--- config.mk ---
export PLATFORM = ihp-sg13g2
export DESIGN_NAME = iq_pair_sequencer
export DESIGN_NICKNAME = d
export VERILOG_FILES = /design/src/rtl/iq_demod_pkg.sv /design/src/rtl/iq_sample_bank.sv /design/src/rtl/iq_pair_sequencer.sv
export SDC_FILE = /design/constraint.sdc
export NUM_CORES = 1
export LEC_CHECK = 0
export ABC_AREA = 1
export CAP_MARGIN = 40
export CORE_ASPECT_RATIO = 1.75
export CORE_UTILIZATION = 35
export CTS_CLUSTER_DIAMETER = 60
export DETAILED_ROUTE_END_ITERATION = 7
export DONT_BUFFER_PORTS = 1
export GPL_TIMING_DRIVEN = 0
export MAX_ROUTING_LAYER = Metal4
export PLACE_DENSITY = 0.55
export RECOVER_POWER = 100
export SETUP_SLACK_MARGIN = 0.02
export SLEW_MARGIN = 10
export SYNTH_ARGS = -nofsm -noshare
export SYNTH_HDL_FRONTEND = slang
export SYNTH_SLANG_ARGS = --single-unit
--- constraint.sdc ---
create_clock -name clk -period 3 [get_ports clk]
set_input_delay 0.6 -clock clk [delete_from_list [all_inputs] [get_ports clk]]
set_output_delay 0.6 -clock clk [all_outputs]
set_load 0.05 [all_outputs]
--- src/rtl/iq_demod_pkg.sv ---
// Shared types and constants for the IQ demodulator pair sequencer.
package iq_demod_pkg;

  typedef enum logic {
    FILL = 1'b0,
    SEQ  = 1'b1
  } state_t;

  localparam int         NPAIR_C        = 5;
  localparam int         BANK_ENTRIES_C = 2 * NPAIR_C;
  localparam logic [2:0] SEL_LAST_C     = 3'd4;

endpackage

--- src/rtl/iq_sample_bank.sv ---
// Sample register file: sequential write port with occupancy count, bulk
// load port, and a full flag.
module iq_sample_bank
  import iq_demod_pkg::*;
#(
  parameter int SIZE    = 8,
  parameter int ENTRIES = BANK_ENTRIES_C
) (
  input  logic                      clk,
  input  logic                      rst,
  input  logic                      wr_en,
  input  logic [SIZE-1:0]           wr_data,
  input  logic                      clear,
  input  logic                      load_en,
  input  logic [ENTRIES*SIZE-1:0]   load_data,
  output logic [ENTRIES*SIZE-1:0]   data,
  output logic [3:0]                count,
  output logic                      full
);

  logic [SIZE-1:0] mem [ENTRIES];

  assign full = (count == 4'(ENTRIES));

  for (genvar k = 0; k < ENTRIES; k++) begin : g_pack
    assign data[k*SIZE +: SIZE] = mem[k];
  end

  // NOTE: the entries are reset as well, because the bank is an observable
  // output that must read zero after reset; this is a small flop array, not RAM.
  always_ff @(posedge clk or posedge rst) begin
    if (rst) begin
      count <= '0;
      for (int k = 0; k < ENTRIES; k++) mem[k] <= '0;
    end else begin
      // NOTE: sequential state is always updated with non-blocking assignments
      // so every flop samples pre-edge values regardless of statement order.
      if (clear)
        count <= '0;
      else if (wr_en && !full)
        count <= count + 4'd1;

      if (load_en) begin
        for (int k = 0; k < ENTRIES; k++) mem[k] <= load_data[k*SIZE +: SIZE];
      end else if (wr_en && !full) begin
        mem[count] <= wr_data;
      end
    end
  end

endmodule

--- src/rtl/iq_pair_sequencer.sv ---
// Collects 10 serial samples into an I/Q bank and steps the pair select 0..4
// under valid/ready. Optional double buffering: define IQ_PAIR_SEQ_DBUF_EN.
module iq_pair_sequencer
  import iq_demod_pkg::*;
#(
  parameter int SIZE  = 8,
  parameter int NPAIR = NPAIR_C
) (
  input  logic                      clk,
  input  logic                      rst,
  input  logic [SIZE-1:0]           s_data,
  input  logic                      s_valid,
  output logic                      s_ready,
  output logic [2*NPAIR*SIZE-1:0]   bank,
  output logic [2:0]                sel,
  output logic                      pair_valid,
  input  logic                      pair_ready,
  output logic                      frame_done,
  output logic [3:0]                fill_cnt
);

  localparam int ENTRIES = 2 * NPAIR;

  state_t state;
  logic   xfer;
  logic   last_pair;
  logic   completing;
  logic   refill;
  logic   ready_next;

  assign xfer      = s_valid && s_ready;
  assign last_pair = pair_valid && pair_ready && (sel == SEL_LAST_C);

`ifdef IQ_PAIR_SEQ_DBUF_EN
  logic [ENTRIES*SIZE-1:0] shadow_data;
  logic [ENTRIES*SIZE-1:0] image;
  logic [3:0]              bank_cnt;
  logic                    bank_full;
  logic                    shadow_full;
  logic                    shadow_wr;
  logic                    load;

  assign shadow_wr  = xfer && !shadow_full;
  assign completing = shadow_full || (shadow_wr && fill_cnt == 4'(ENTRIES - 1));
  assign load       = completing && ((state == FILL) || last_pair);
  assign refill     = completing;
  assign ready_next = load || !completing;

  // NOTE: give every always_comb output a default first so no path can
  // leave it unassigned and infer a latch.
  always_comb begin
    image = shadow_data;
    if (shadow_wr && fill_cnt == 4'(ENTRIES - 1))
      image[(ENTRIES-1)*SIZE +: SIZE] = s_data;
  end

  iq_sample_bank #(.SIZE(SIZE), .ENTRIES(ENTRIES)) u_shadow (
    .clk       (clk),
    .rst       (rst),
    .wr_en     (shadow_wr),
    .wr_data   (s_data),
    .clear     (load),
    .load_en   (1'b0),
    .load_data ('0),
    .data      (shadow_data),
    .count     (fill_cnt),
    .full      (shadow_full)
  );

  // Presented bank only changes by a whole-bank copy, so it never moves mid-frame.
  iq_sample_bank #(.SIZE(SIZE), .ENTRIES(ENTRIES)) u_bank (
    .clk       (clk),
    .rst       (rst),
    .wr_en     (1'b0),
    .wr_data   ('0),
    .clear     (1'b0),
    .load_en   (load),
    .load_data (image),
    .data      (bank),
    .count     (bank_cnt),
    .full      (bank_full)
  );
`else
  logic bank_full;
  logic bank_wr;

  assign bank_wr    = xfer && !bank_full;
  assign completing = bank_wr && (fill_cnt == 4'(ENTRIES - 1));
  assign refill     = 1'b0;
  assign ready_next = (state == FILL) ? !completing : last_pair;

  iq_sample_bank #(.SIZE(SIZE), .ENTRIES(ENTRIES)) u_bank (
    .clk       (clk),
    .rst       (rst),
    .wr_en     (bank_wr),
    .wr_data   (s_data),
    .clear     (last_pair),
    .load_en   (1'b0),
    .load_data ('0),
    .data      (bank),
    .count     (fill_cnt),
    .full      (bank_full)
  );
`endif

  always_ff @(posedge clk or posedge rst) begin
    if (rst) begin
      state      <= FILL;
      sel        <= '0;
      pair_valid <= 1'b0;
      frame_done <= 1'b0;
      s_ready    <= 1'b0;
    end else begin
      frame_done <= last_pair;
      s_ready    <= ready_next;
      case (state)
        FILL: begin
          if (completing) begin
            state      <= SEQ;
            pair_valid <= 1'b1;
            sel        <= '0;
          end
        end
        SEQ: begin
          if (pair_valid && pair_ready) begin
            if (sel == SEL_LAST_C) begin
              sel <= '0;
              // With a full shadow the next frame follows with no valid gap.
              if (refill) begin
                pair_valid <= 1'b1;
              end else begin
                pair_valid <= 1'b0;
                state      <= FILL;
              end
            end else begin
              sel <= sel + 3'd1;
            end
          end
        end
        default: state <= FILL;
      endcase
    end
  end

endmodule

After elaboration in Yosys (flattened, before gate mapping)
Cells that the tools add are included.
{"block": "op_classes", "n_reduce_logical": 12, "mux": 18, "bitwise_logic": 2, "addsub": 2, "n_eq_ne": 6, "n_lt_le_gt_ge": 2}
{"operator": "80-bit bitwise mux", "count": 1}
{"operator": "8-bit demux with 4-bit select", "count": 1}
{"operator": "3-bit two-way mux", "count": 3}
{"operator": "4-bit == test, second input constant", "count": 2}
{"operator": "4-bit two-way mux", "count": 2}
{"operator": "8-bit two-way mux", "count": 1}
{"operator": "1-bit logical AND", "count": 7}
{"operator": "1-bit two-way mux", "count": 7}
{"operator": "3-bit case mux with 2 select lines", "count": 1}
{"operator": "5-bit greater-or-equal comparator, second input constant", "count": 1}
{"operator": "5-bit by 1-bit < comparator with 1-bit output, second input constant", "count": 1}
{"operator": "4-bit NOT with 5-bit output", "count": 1}
{"operator": "4-bit by 1-bit adder with 4-bit output, second input constant", "count": 1}
{"operator": "2-bit by 1-bit inequality test with 1-bit output, second input constant", "count": 2}
{"operator": "1-bit case mux with 2 select lines", "count": 2}
{"operator": "3-bit by 1-bit adder with 3-bit output, second input constant", "count": 1}
{"operator": "3-bit == test, second input constant", "count": 1}
{"operator": "3-bit AND reduction", "count": 1}
{"operator": "1-bit logical NOT", "count": 2}
{"operator": "2-bit inequality test, second input constant", "count": 1}
{"operator": "2-bit AND reduction", "count": 1}
{"operator": "2-bit nonzero test", "count": 1}
{"operator": "1-bit NOT", "count": 1}
{"block": "totals", "reg_bits": 91, "output_inout_bits": 90, "input_bits": 12, "elab_cells": 58}

Longest topological paths before layout
Gate-level depths: netlist (run 1).
{"block": "logic_depth", "depth_word": 6, "mapped_depth": 7, "mapped_depth_nobuf": 7}

By module
From an unflattened synthesis (run 1), not the netlist that was laid out.
{"block": "unflattened", "cells_unflattened": 620, "hier_area_um2": 8807.1}
{"mod": "iq_sample_bank", "cells_each": 576, "seq_area_each_um2": 4115.1, "n_inst": 1, "area_each_um2": 8155.7}
{"mod": "iq_pair_sequencer", "cells_each": 44, "seq_area_each_um2": 342.9, "n_inst": 1, "area_each_um2": 651.4}

Worst setup path before layout (run 1)
Ideal clock, no wire load.
{"block": "synth_path", "path_kind": "in2reg", "start": "input s_valid", "end": "register u_bank.mem, in the netlist u_bank.data[56]", "n_path_buf": 1, "setup_ns": 0.126, "setup_slack_ns": 1.704, "stages": 6, "arrival_time_ns": 1.170, "required_ns": 2.874, "path_cell_list": "nand2_2 > nor3_2 > nand2_2 > buf_4 > nand2_1 > o21ai_1"}
{"block": "synth_between", "elab_chain_cells": 3}
{"item": "start: declaration", "line": "iq_pair_sequencer.sv:12", "source": "input logic s_valid,"}
{"item": "1-bit logical AND", "line": "iq_pair_sequencer.sv:31", "source": "assign xfer = s_valid && s_ready;"}
{"item": "1-bit logical AND", "line": "iq_pair_sequencer.sv:87", "source": "assign bank_wr = xfer && !bank_full;"}
{"item": "1-bit logical AND", "line": "iq_sample_bank.sv:45", "source": "end else if (wr_en && !full) begin"}
{"item": "end signal: indexed assignment", "line": "iq_sample_bank.sv:46", "source": "mem[count] <= wr_data;"}
{"item": "end: declaration", "line": "iq_sample_bank.sv:21", "source": "logic [SIZE-1:0] mem [ENTRIES];"}
Every way passes these cells.
A chain may end at the register's enable or synchronous reset.

Worst setup path after layout (run 1)
{"block": "layout_path", "start": "register s_ready", "end": "register u_bank.mem, in the netlist u_bank.data[0]"}
{"block": "layout_between", "elab_chain_cells": 3}
{"item": "start: declaration", "line": "iq_pair_sequencer.sv:13", "source": "output logic s_ready,"}
{"item": "start signal: assignment", "line": "iq_pair_sequencer.sv:115", "source": "s_ready <= ready_next;"}
{"item": "1-bit logical AND", "line": "iq_pair_sequencer.sv:31"}
{"item": "1-bit logical AND", "line": "iq_pair_sequencer.sv:87"}
{"item": "1-bit logical AND", "line": "iq_sample_bank.sv:45"}
Every way passes these cells.

==> results.json, run 1 <==
{
  "path_common_cell": "nand2_1",
  "gp_congestion": 0.630,
  "num_antenna_cells": 0,
  "drv_fanout": 1,
  "setup_tns_ps": 0,
  "slowest_delay_ps": 320,
  "vias_per_cell": 6.60,
  "setup_ws_ps": 1170,
  "cts_root_buf": "buf_8",
  "syn_inst": 340,
  "path_max_fanout": 8,
  "cts_setup_buffers": 0,
  "leakage_nw": 713,
  "layout.cells.non_filler": 395,
  "cp-end-kind": "flip-flop",
  "critical-path-top-delay-family": "simple AND/OR/NAND/NOR gates",
  "grt.overflow.total": 0,
  "vias": 2608,
  "initial_core_util": 0.359,
  "power_mw": 5.08,
  "tap_cells": 0,
  "dieArea_sq_mm": 0.0299,
  "fmax_ghz": 0.545,
  "areaGrowthSynthToFinish_pct": 14.3,
  "nets": 404,
  "path_cells": "nand2_1 > nor3_1 > nand2_1 > dlygate4sd2_1 > buf_1 > o21ai_1",
  "hold_viol": 0,
  "crit_path_start_kind": "flip-flop",
  "clock_skew_ps": 6.61,
  "holdCritPathClass": "reg -> reg",
  "period_minus_slack_ps": 1830,
  "wl_per_cell_um": 38.1,
  "cts.sinks": 91,
  "synth.top_cell.area_share": 0.680,
  "synthTopCellsByArea": "dfrbpq_1 (68%), o21ai_1 (11%), nand2_1 (10%)",
  "status": "complete, but fails checks",
  "max_slew.worst_pin.slew_ps": 397,
  "cpMaxStageDelayCell": "dfrbpq_1",
  "p_per_area_mw_per_mm2": 678,
  "grt.total_usage": 0.0986,
  "synth_seq_cells": 91,
  "cts-buffers-inserted": 17,
  "wl_um": 15000,
  "coreArea_sq_mm": 0.0182,
  "critPathBufInv": 2,
  "die_h_um": 216,
  "grt_pass1_vias": 2688,
  "syn_area_sq_mm": 0.00655,
  "syn-num-nets": 352,
  "drive_above_1_share": 0.0456,
  "grt_max_degree": 17,
  "grt_setup_unrepaired": "false",
  "final_max_slew_viol_count": 0,
  "final-setup-viol-count": 0,
  "dp_hpwl_um": 11500,
  "yosysWarnings": 1,
  "clkTransAtPathRegs_ps": 30,
  "clk_latency_ps": 300,
  "yosysUniqueCellTypes": 16,
  "ctsHoldBuffers": 0,
  "dpl.cell_count": 373,
  "failed_checks": "fanout limit",
  "rows": 47,
  "worstPathRequired_ps": 3150,
  "ant_nets": 0,
  "seq_area_frac_synth": 0.680,
  "fp.dieW_um": 138,
  "clockBufferDepth": 2,
  "max-cap-violations": 0,
  "vdd_ir_drop_max_v": 0.00424,
  "antenna_found_initial": 0,
  "cts_tree": "built",
  "dr.pass1.iters": 4,
  "yosys.area.top_type": "dfrbpq_1",
  "cts-resized-gates": 0,
  "drc_errors": 0,
  "avgSynthCellArea_sq_um": 19.3,
  "top_level_ports": 102,
  "htreeDepth": 4,
  "place.port_buffers": 0,
  "final_common_cell": "nand2_1",
  "place_ws_ps": 1300,
  "grt_pass1_wl_um": 22000,
  "period_share": 0.611,
  "final_cell_mix": "nand2_1 (103), dfrbpq_1 (91), o21ai_1 (82)",
  "slew_headroom": 0.842,
  "drt_iter0_markers": 83,
  "crit_arrival_ps": 1990,
  "critPathKind": "reg -> reg"
}
-- area by class of cell --
type / count / area (sq um)
fillers: 1115 / 10800
plain buffers: 11 / 131
clock buffers: 17 / 749
multi-input cells: 217 / 1770
inverters: 21 / 114
repair buffers: 33 / 240
flip-flops and latches: 91 / 4460
clock inverters: 5 / 27.2
-- synth_stat cells (all sizes together) --
library cell  instances
dfrbpq               91
buf                  11
xor2                  1
a22oi                 1
a21oi                 2
nand4                 1
nor3                  8
o21ai                82
nand2               103
nor2                 11
nand3                 8
inv                  21
-- registers in the layout (all words and copies together) (netlist names) --
register      flops
frame_done        1
pair_valid        1
s_ready           1
sel               3
state             1
u_bank.count      4
u_bank.data      80
-- power breakdown --
group	switching, mW	internal (mW)
Sequential	1.09	2.36
Clock	0.366	0.802
Combinational	0.284	0.182
Total	1.74	3.34
-- cells by family (layout without fill, tap and decap cells) --
family	after synthesis	in the layout	share of synthesized area
and+or+nand+nor	131	131	0.159
DFF	91	91	0.680
AOI/OAI and AO/OA	85	85	0.118
buffers and inverters	32	87	0.0401
xor gates and xnor gates	1	1	0.00221
-- path summary, 6_finish.rpt --
path | endpoint | start | slack [ps] | depth (start not counted)
max | u_bank.data[0]$_DFFE_PP0P_ | s_ready$_DFF_PP0_ | 1170 | 6
min | pair_valid$_DFFE_PP0P_ | state$_DFF_PP0_ | 340 | 1
max reg2reg | u_bank.data[0]$_DFFE_PP0P_ | s_ready$_DFF_PP0_ | 1170 | 6
min reg2reg | pair_valid$_DFFE_PP0P_ | state$_DFF_PP0_ | 340 | 1
max in group asynchronous | u_bank.data[55]$_DFFE_PP0P_ | rst | 1660 | 5
min in group asynchronous | u_bank.data[21]$_DFFE_PP0P_ | rst | 670 | 2
-- layer usage --
layer | routed length, um | vias up | global-route usage
Metal5 | 0 | - | -
Metal4 | 60 | 0 | 0
Metal3 | 6530 | 18 | 0.107
Metal2 | 8440 | 1280 | 0.186
Metal1 | - | 1310 | -
-- stage by stage --
| stage | utilization | hold slack (ps) | area, sq um |
|---|---|---|---|
| 2_1_floorplan | - | 300 | 6550 |
| 6_report | 0.411 | 344 | 7490 |
| 5_1_grt | 0.411 | 367 | 7490 |
| 3_5_place_dp | 0.372 | 330 | 6790 |
| 4_1_cts | 0.415 | 338 | 7570 |
| 3_3_place_gp | 0.359 | 326 | 6550 |
-- worst register-to-register path: stages (launching register included) --
cell	delay [ps]
dfrbpq_1	320
nand2_1	220
nor3_1	250
nand2_1	300
dlygate4sd2_1	320
buf_1	160
o21ai_1	120
Power figures use the tool's default switching activity.
==> inputs of run 2 (changes only) <==
==> constraint.sdc (replaced) <==
create_clock -name clk -period 1.85 [get_ports clk]
set_input_delay 0.37 -clock clk [delete_from_list [all_inputs] [get_ports clk]]
set_output_delay 0.37 -clock clk [all_outputs]
set_load 0.05 [all_outputs]
==> run 2 against run 1 <==
Against the previous run:
- the flow still finishes with violations (fanout limit)
- sequential share of layout area shrank 0.17 points
- non-clock buffer count rose by 1
- clock skew increased by 8.6 ps
- clock power rose by 63%
- combinational power rose by 64%
- design area up 0.29%
- wire length up 5.6%
- maximum frequency grew 12%
- core utilization up 0.12 points
- sequential power increased by 62%
- clock-buffer cell count unchanged
- worst hold slack got worse by 73 ps
- largest cell class unchanged
- highest routed layer unchanged
==> results.json, run 2 (same netlist as run 1, synthesis figures left out) <==
{
  "status": "complete, but fails checks",
  "failed_checks": "fanout limit",
  "hold_viol": 0,
  "p_per_area_mw_per_mm2": 1100,
  "gp_congestion": 0.643,
  "worstPathRequired_ps": 2020,
  "final-setup-viol-count": 0,
  "wl_per_cell_um": 40.1,
  "crit_path_start_kind": "flip-flop",
  "areaGrowthSynthToFinish_pct": 14.7,
  "drc_errors": 0,
  "cts-buffers-inserted": 17,
  "cts_tree": "built",
  "tap_cells": 0,
  "grt.overflow.total": 0,
  "max-cap-violations": 0,
  "vdd_ir_drop_max_v": 0.00752,
  "grt.total_usage": 0.104,
  "drive_above_1_share": 0.0631,
  "ctsHoldBuffers": 0,
  "final_cell_mix": "nand2_1 (102), dfrbpq_1 (91), o21ai_1 (82)",
  "critical-path-top-delay-family": "buffers and inverters",
  "coreArea_sq_mm": 0.0182,
  "path_max_fanout": 8,
  "cts.sinks": 91,
  "drt_iter0_markers": 176,
  "slowest_delay_ps": 390,
  "drv_fanout": 1,
  "rows": 47,
  "final_max_slew_viol_count": 0,
  "grt_pass1_wl_um": 23000,
  "nets": 405,
  "clk_latency_ps": 300,
  "wl_um": 15900,
  "critPathKind": "reg -> reg",
  "vias_per_cell": 6.73,
  "num_antenna_cells": 0,
  "place.port_buffers": 0,
  "vias": 2665,
  "leakage_nw": 716,
  "path_cells": "inv_1 > nor3_2 > nand2_1 > dlygate4sd2_1 > buf_1 > o21ai_1",
  "fmax_ghz": 0.612,
  "dr.pass1.iters": 4,
  "top_level_ports": 102,
  "htreeDepth": 4,
  "grt_pass1_vias": 2720,
  "clkTransAtPathRegs_ps": 30,
  "dp_hpwl_um": 12300,
  "slew_headroom": 0.810,
  "cts-resized-gates": 0,
  "fp.dieW_um": 138,
  "power_mw": 8.27,
  "holdCritPathClass": "in -> reg",
  "antenna_found_initial": 0,
  "die_h_um": 216,
  "final_common_cell": "nand2_1",
  "ant_nets": 0,
  "dieArea_sq_mm": 0.0299,
  "max_slew.worst_pin.slew_ps": 476,
  "initial_core_util": 0.359,
  "grt_max_degree": 17,
  "cpMaxStageDelayCell": "dfrbpq_1",
  "period_minus_slack_ps": 1630,
  "clockBufferDepth": 2,
  "largest_register_ffs": 80,
  "cts_setup_buffers": 0,
  "grt_setup_unrepaired": "false",
  "period_share": 0.883,
  "cp-end-kind": "flip-flop",
  "critPathBufInv": 3,
  "crit_arrival_ps": 1800,
  "setup_tns_ps": 0,
  "clock_skew_ps": 15.2,
  "cts_root_buf": "buf_8"
}
## run 2: cell types whose count changed in the layout (fill, tap and decap cells not counted), sizes merged
cell / before / now
buf: 54 / 60
dlygate4sd2: 7 / 2
## run 2: through the flow
| step | instances | hold WS (ps) | cell area (sq um) | utilization | worst slack, ps |
|---|---|---|---|---|---|
| detailed placement | 374 | 318 | 6800 | 0.373 | 353 |
| finish | 396 | 271 | 7520 | 0.412 | 216 |
| floorplan | 340 | 300 | 6560 | - | 478 |
| CTS | 396 | 234 | 7580 | 0.415 | 343 |
| global placement | 340 | 316 | 6560 | 0.359 | 181 |
| global route | 396 | 223 | 7520 | 0.412 | 96.9 |
## run 2: where the power goes
part | internal [mW] | total (mW) | switching, mW
Clock | 1.30 | 1.91 | 0.604
Sequential | 3.82 | 5.59 | 1.77
Combinational | 0.300 | 0.768 | 0.468
## run 2: final timing paths
kind	cells after the start	to	slack, ps	start
setup / recovery	6	u_bank.data[40]$_DFFE_PP0P_	220	u_bank.count[2]$_DFFE_PP0P_
hold / removal	2	u_bank.data[27]$_DFFE_PP0P_	270	s_data[3]
setup reg to reg	6	u_bank.data[40]$_DFFE_PP0P_	220	u_bank.count[2]$_DFFE_PP0P_
hold reg to reg	1	pair_valid$_DFFE_PP0P_	330	state$_DFF_PP0_
max in group asynchronous	4	u_bank.data[57]$_DFFE_PP0P_	940	rst
min in group asynchronous	3	u_bank.data[52]$_DFFE_PP0P_	500	rst
## run 2: worst register-to-register path, stage by stage, from the launching register on
cell and delay, ps:
dfrbpq_1 390, inv_1 130, nor3_2 170, nand2_1 240, dlygate4sd2_1 320, buf_1 160, o21ai_1 110
## run 2: layout make-up
type                       count  area [sq um]
clock inverter                 5          27.2
clock buffer                  17           749
multi-input combinational    217          1790
fill                        1111         10700
timing repair buffer          34           247
inverter                      21           114
sequential                    91          4460
buffer                        11           131
## run 2: metal layers
layer	GRT usage	wire, um	up-vias
Metal4	0	619	0
Metal5	-	0	-
Metal3	0.109	6780	61
Metal2	0.200	8470	1298
Metal1	-	-	1306
==> inputs of run 3 (changes only) <==
--- a/config.mk
+++ b/config.mk
@@ -8,13 +8,13 @@
 export ABC_AREA = 1
 export CAP_MARGIN = 40
 export CORE_ASPECT_RATIO = 1.75
-export CORE_UTILIZATION = 35
+export CORE_UTILIZATION = 60
 export CTS_CLUSTER_DIAMETER = 60
 export DETAILED_ROUTE_END_ITERATION = 7
 export DONT_BUFFER_PORTS = 1
 export GPL_TIMING_DRIVEN = 0
 export MAX_ROUTING_LAYER = Metal4
-export PLACE_DENSITY = 0.55
+export PLACE_DENSITY = 0.85
 export RECOVER_POWER = 100
 export SETUP_SLACK_MARGIN = 0.02
 export SLEW_MARGIN = 10
==> run 3 against run 2 <==
Against the previous run:
- the run still ends with fanout limit unresolved
- clock skew shrank 10 ps
- largest cell class unchanged
- register-to-register slack hardly changed
- combinational power is 3.8% higher
- via count is 2.4% higher
- largest power group unchanged
==> results.json, run 3 (same netlist as run 1, synthesis figures left out) <==
{
  "failed_checks": "fanout limit",
  "timing.hold.ws_ps": 188,
  "gp_congestion": 0.646,
  "cts_root_buf": "buf_4",
  "place_ws_ps": 337,
  "grt.total_usage": 0.142,
  "critPathKind": "reg -> reg",
  "antenna_found_initial": 0,
  "clkTransAtPathRegs_ps": 30,
  "utilization": 0.668,
  "place_area_sq_mm": 0.00679,
  "dr_wl_metal3_um": 5210,
  "hp-start": "s_data[1]",
  "dr.pass1.iters": 4,
  "grt_pass1_vias": 2618,
  "die_h_um": 173,
  "path_max_fanout": 8,
  "fmax_ghz": 0.614,
  "final-setup-viol-count": 0,
  "drt_iter0_markers": 169,
  "htreeDepth": 4,
  "cts-resized-gates": 0,
  "hold_viol": 0,
  "clock_skew_ps": 4.93,
  "wl_per_cell_um": 36.3,
  "nFillCells": 506,
  "wl_um": 14300,
  "max_slew.worst_pin.slew_ps": 399,
  "cp-end-kind": "flip-flop",
  "cts_tree": "built",
  "power_frac_comb": 0.106,
  "holdPathEnd": "u_bank.data[9]$_DFFE_PP0P_",
  "clockBufferDepth": 2,
  "coreArea_sq_mm": 0.0107,
  "r2r_start": "s_ready$_DFF_PP0_",
  "fp.dieW_um": 114,
  "switching_power_mw": 2.75,
  "setup_ws_ps": 220,
  "clockPowerShare": 0.150,
  "final_max_slew_viol_count": 0,
  "initial_core_util": 0.612,
  "p_int_mw": 4.78,
  "clk_latency_ps": 340,
  "routed-wl-metal4_um": 986,
  "status": "complete, but fails checks",
  "holdCritPathClass": "in -> reg",
  "top_level_ports": 102,
  "register_area_sq_mm": 0.00446,
  "period_minus_slack_ps": 1630,
  "period_share": 0.881,
  "layout.cells.non_filler": 394,
  "p_seq_frac": 0.744,
  "fin_area_sq_mm": 0.00715,
  "vdd_ir_drop_max_v": 0.0138,
  "largest_register_ffs": 80,
  "r2r_slack_ps": 220,
  "hold_depth": 2,
  "tap_cells": 0,
  "areaGrowthSynthToFinish_pct": 9.11,
  "grt_max_degree": 17,
  "rows": 36,
  "p_per_area_mw_per_mm2": 1050,
  "dp_hpwl_um": 11100,
  "wl_metal2_um": 8110,
  "cts.sinks": 91,
  "drive_above_1_share": 0.0761,
  "crit_arrival_ps": 1820,
  "cts_setup_buffers": 0,
  "drc_errors": 0,
  "dpl.cell_count": 372,
  "r2r_cells": 6,
  "crit_path_start_kind": "flip-flop",
  "ctsHoldBuffers": 0,
  "max-cap-violations": 0,
  "grt.overflow.total": 0,
  "multi_input_area_sq_mm": 0.00180,
  "final_cell_mix": "nand2_1 (99), dfrbpq_1 (91), o21ai_1 (82)",
  "slew_headroom": 0.841,
  "place.port_buffers": 0,
  "slowest_delay_ps": 320,
  "sw_frac_of_total": 0.365,
  "nets": 403,
  "cts-buffers-inserted": 17,
  "worstPathRequired_ps": 2040,
  "rr_endpoint": "u_bank.data[48]$_DFFE_PP0P_",
  "dieArea_sq_mm": 0.0198,
  "grt_pass1_wl_um": 21200,
  "num_antenna_cells": 0,
  "final_common_cell": "nand2_1",
  "vias": 2728,
  "leakage_nw": 265,
  "vias_per_cell": 6.92,
  "ant_nets": 0,
  "setup_tns_ps": 0,
  "path_cells": "nand2_1 > nor3_2 > nand2_1 > buf_1 > buf_1 > o21ai_1",
  "grt_setup_unrepaired": "false",
  "power_mw": 7.53,
  "drv_fanout": 1,
  "cpMaxStageDelayCell": "dfrbpq_1"
}
-- run 3: changes by cell type in the layout (fill, tap and decap cells not counted), sizes merged --
cell | previous run | this run
dlygate4sd2 | 2 | 0
-- run 3: worst max-delay path by stage --
stage	slack, ps	endpoint	from
6_report	220	u_bank.data[48]$_DFFE_PP0P_	s_ready$_DFF_PP0_
5_1_grt	140	u_bank.data[58]$_DFFE_PP0P_	s_ready$_DFF_PP0_
4_1_cts	340	u_bank.data[48]$_DFFE_PP0P_	u_bank.count[2]$_DFFE_PP0P_
3_5_place_dp	340	u_bank.data[32]$_DFFE_PP0P_	rst
3_3_place_gp	250	u_bank.data[74]$_DFFE_PP0P_	rst
2_1_floorplan	480	frame_done$_DFF_PP0_	rst
-- run 3: power groups by stage --
| stage | Combinational (mW) | Clock (mW) | Sequential (mW) |
|---|---|---|---|
| 2_1_floorplan | 0.608 | 0 | 5.42 |
| 3_3_place_gp | 0.705 | 0 | 5.64 |
| 3_5_place_dp | 0.805 | 0 | 5.65 |
| 4_1_cts | 0.806 | 1.15 | 5.63 |
| 5_1_grt | 0.916 | 1.22 | 5.68 |
| 6_report | 0.797 | 1.13 | 5.60 |
-- run 3: worst max-delay path, delay by kind of cell, from the launching register on --
family,cells,cell delay (ps)
DFF,1,320
buffers and inverters,2,340
and+or+nand+nor,3,660
AOI/OAI and AO/OA,1,150
-- run 3: layout make-up --
type                       instances  share of cell area
buffer                            11              0.0173
clock buffer                      17              0.0548
clock inverter                     5             0.00381
inverter                          21              0.0160
multi-input combinational        217               0.252
sequential                        91               0.623
timing repair buffer              32              0.0325
-- run 3: per-layer routing --
| layer | vias to the layer above | part of all wire | GRT usage |
|---|---|---|---|
| Metal1 | 1305 | - | - |
| Metal2 | 1308 | 0.57 | 0.290 |
| Metal3 | 115 | 0.36 | 0.133 |
| Metal4 | 0 | 0.069 | 0.00455 |
| Metal5 | - | 0 | - |
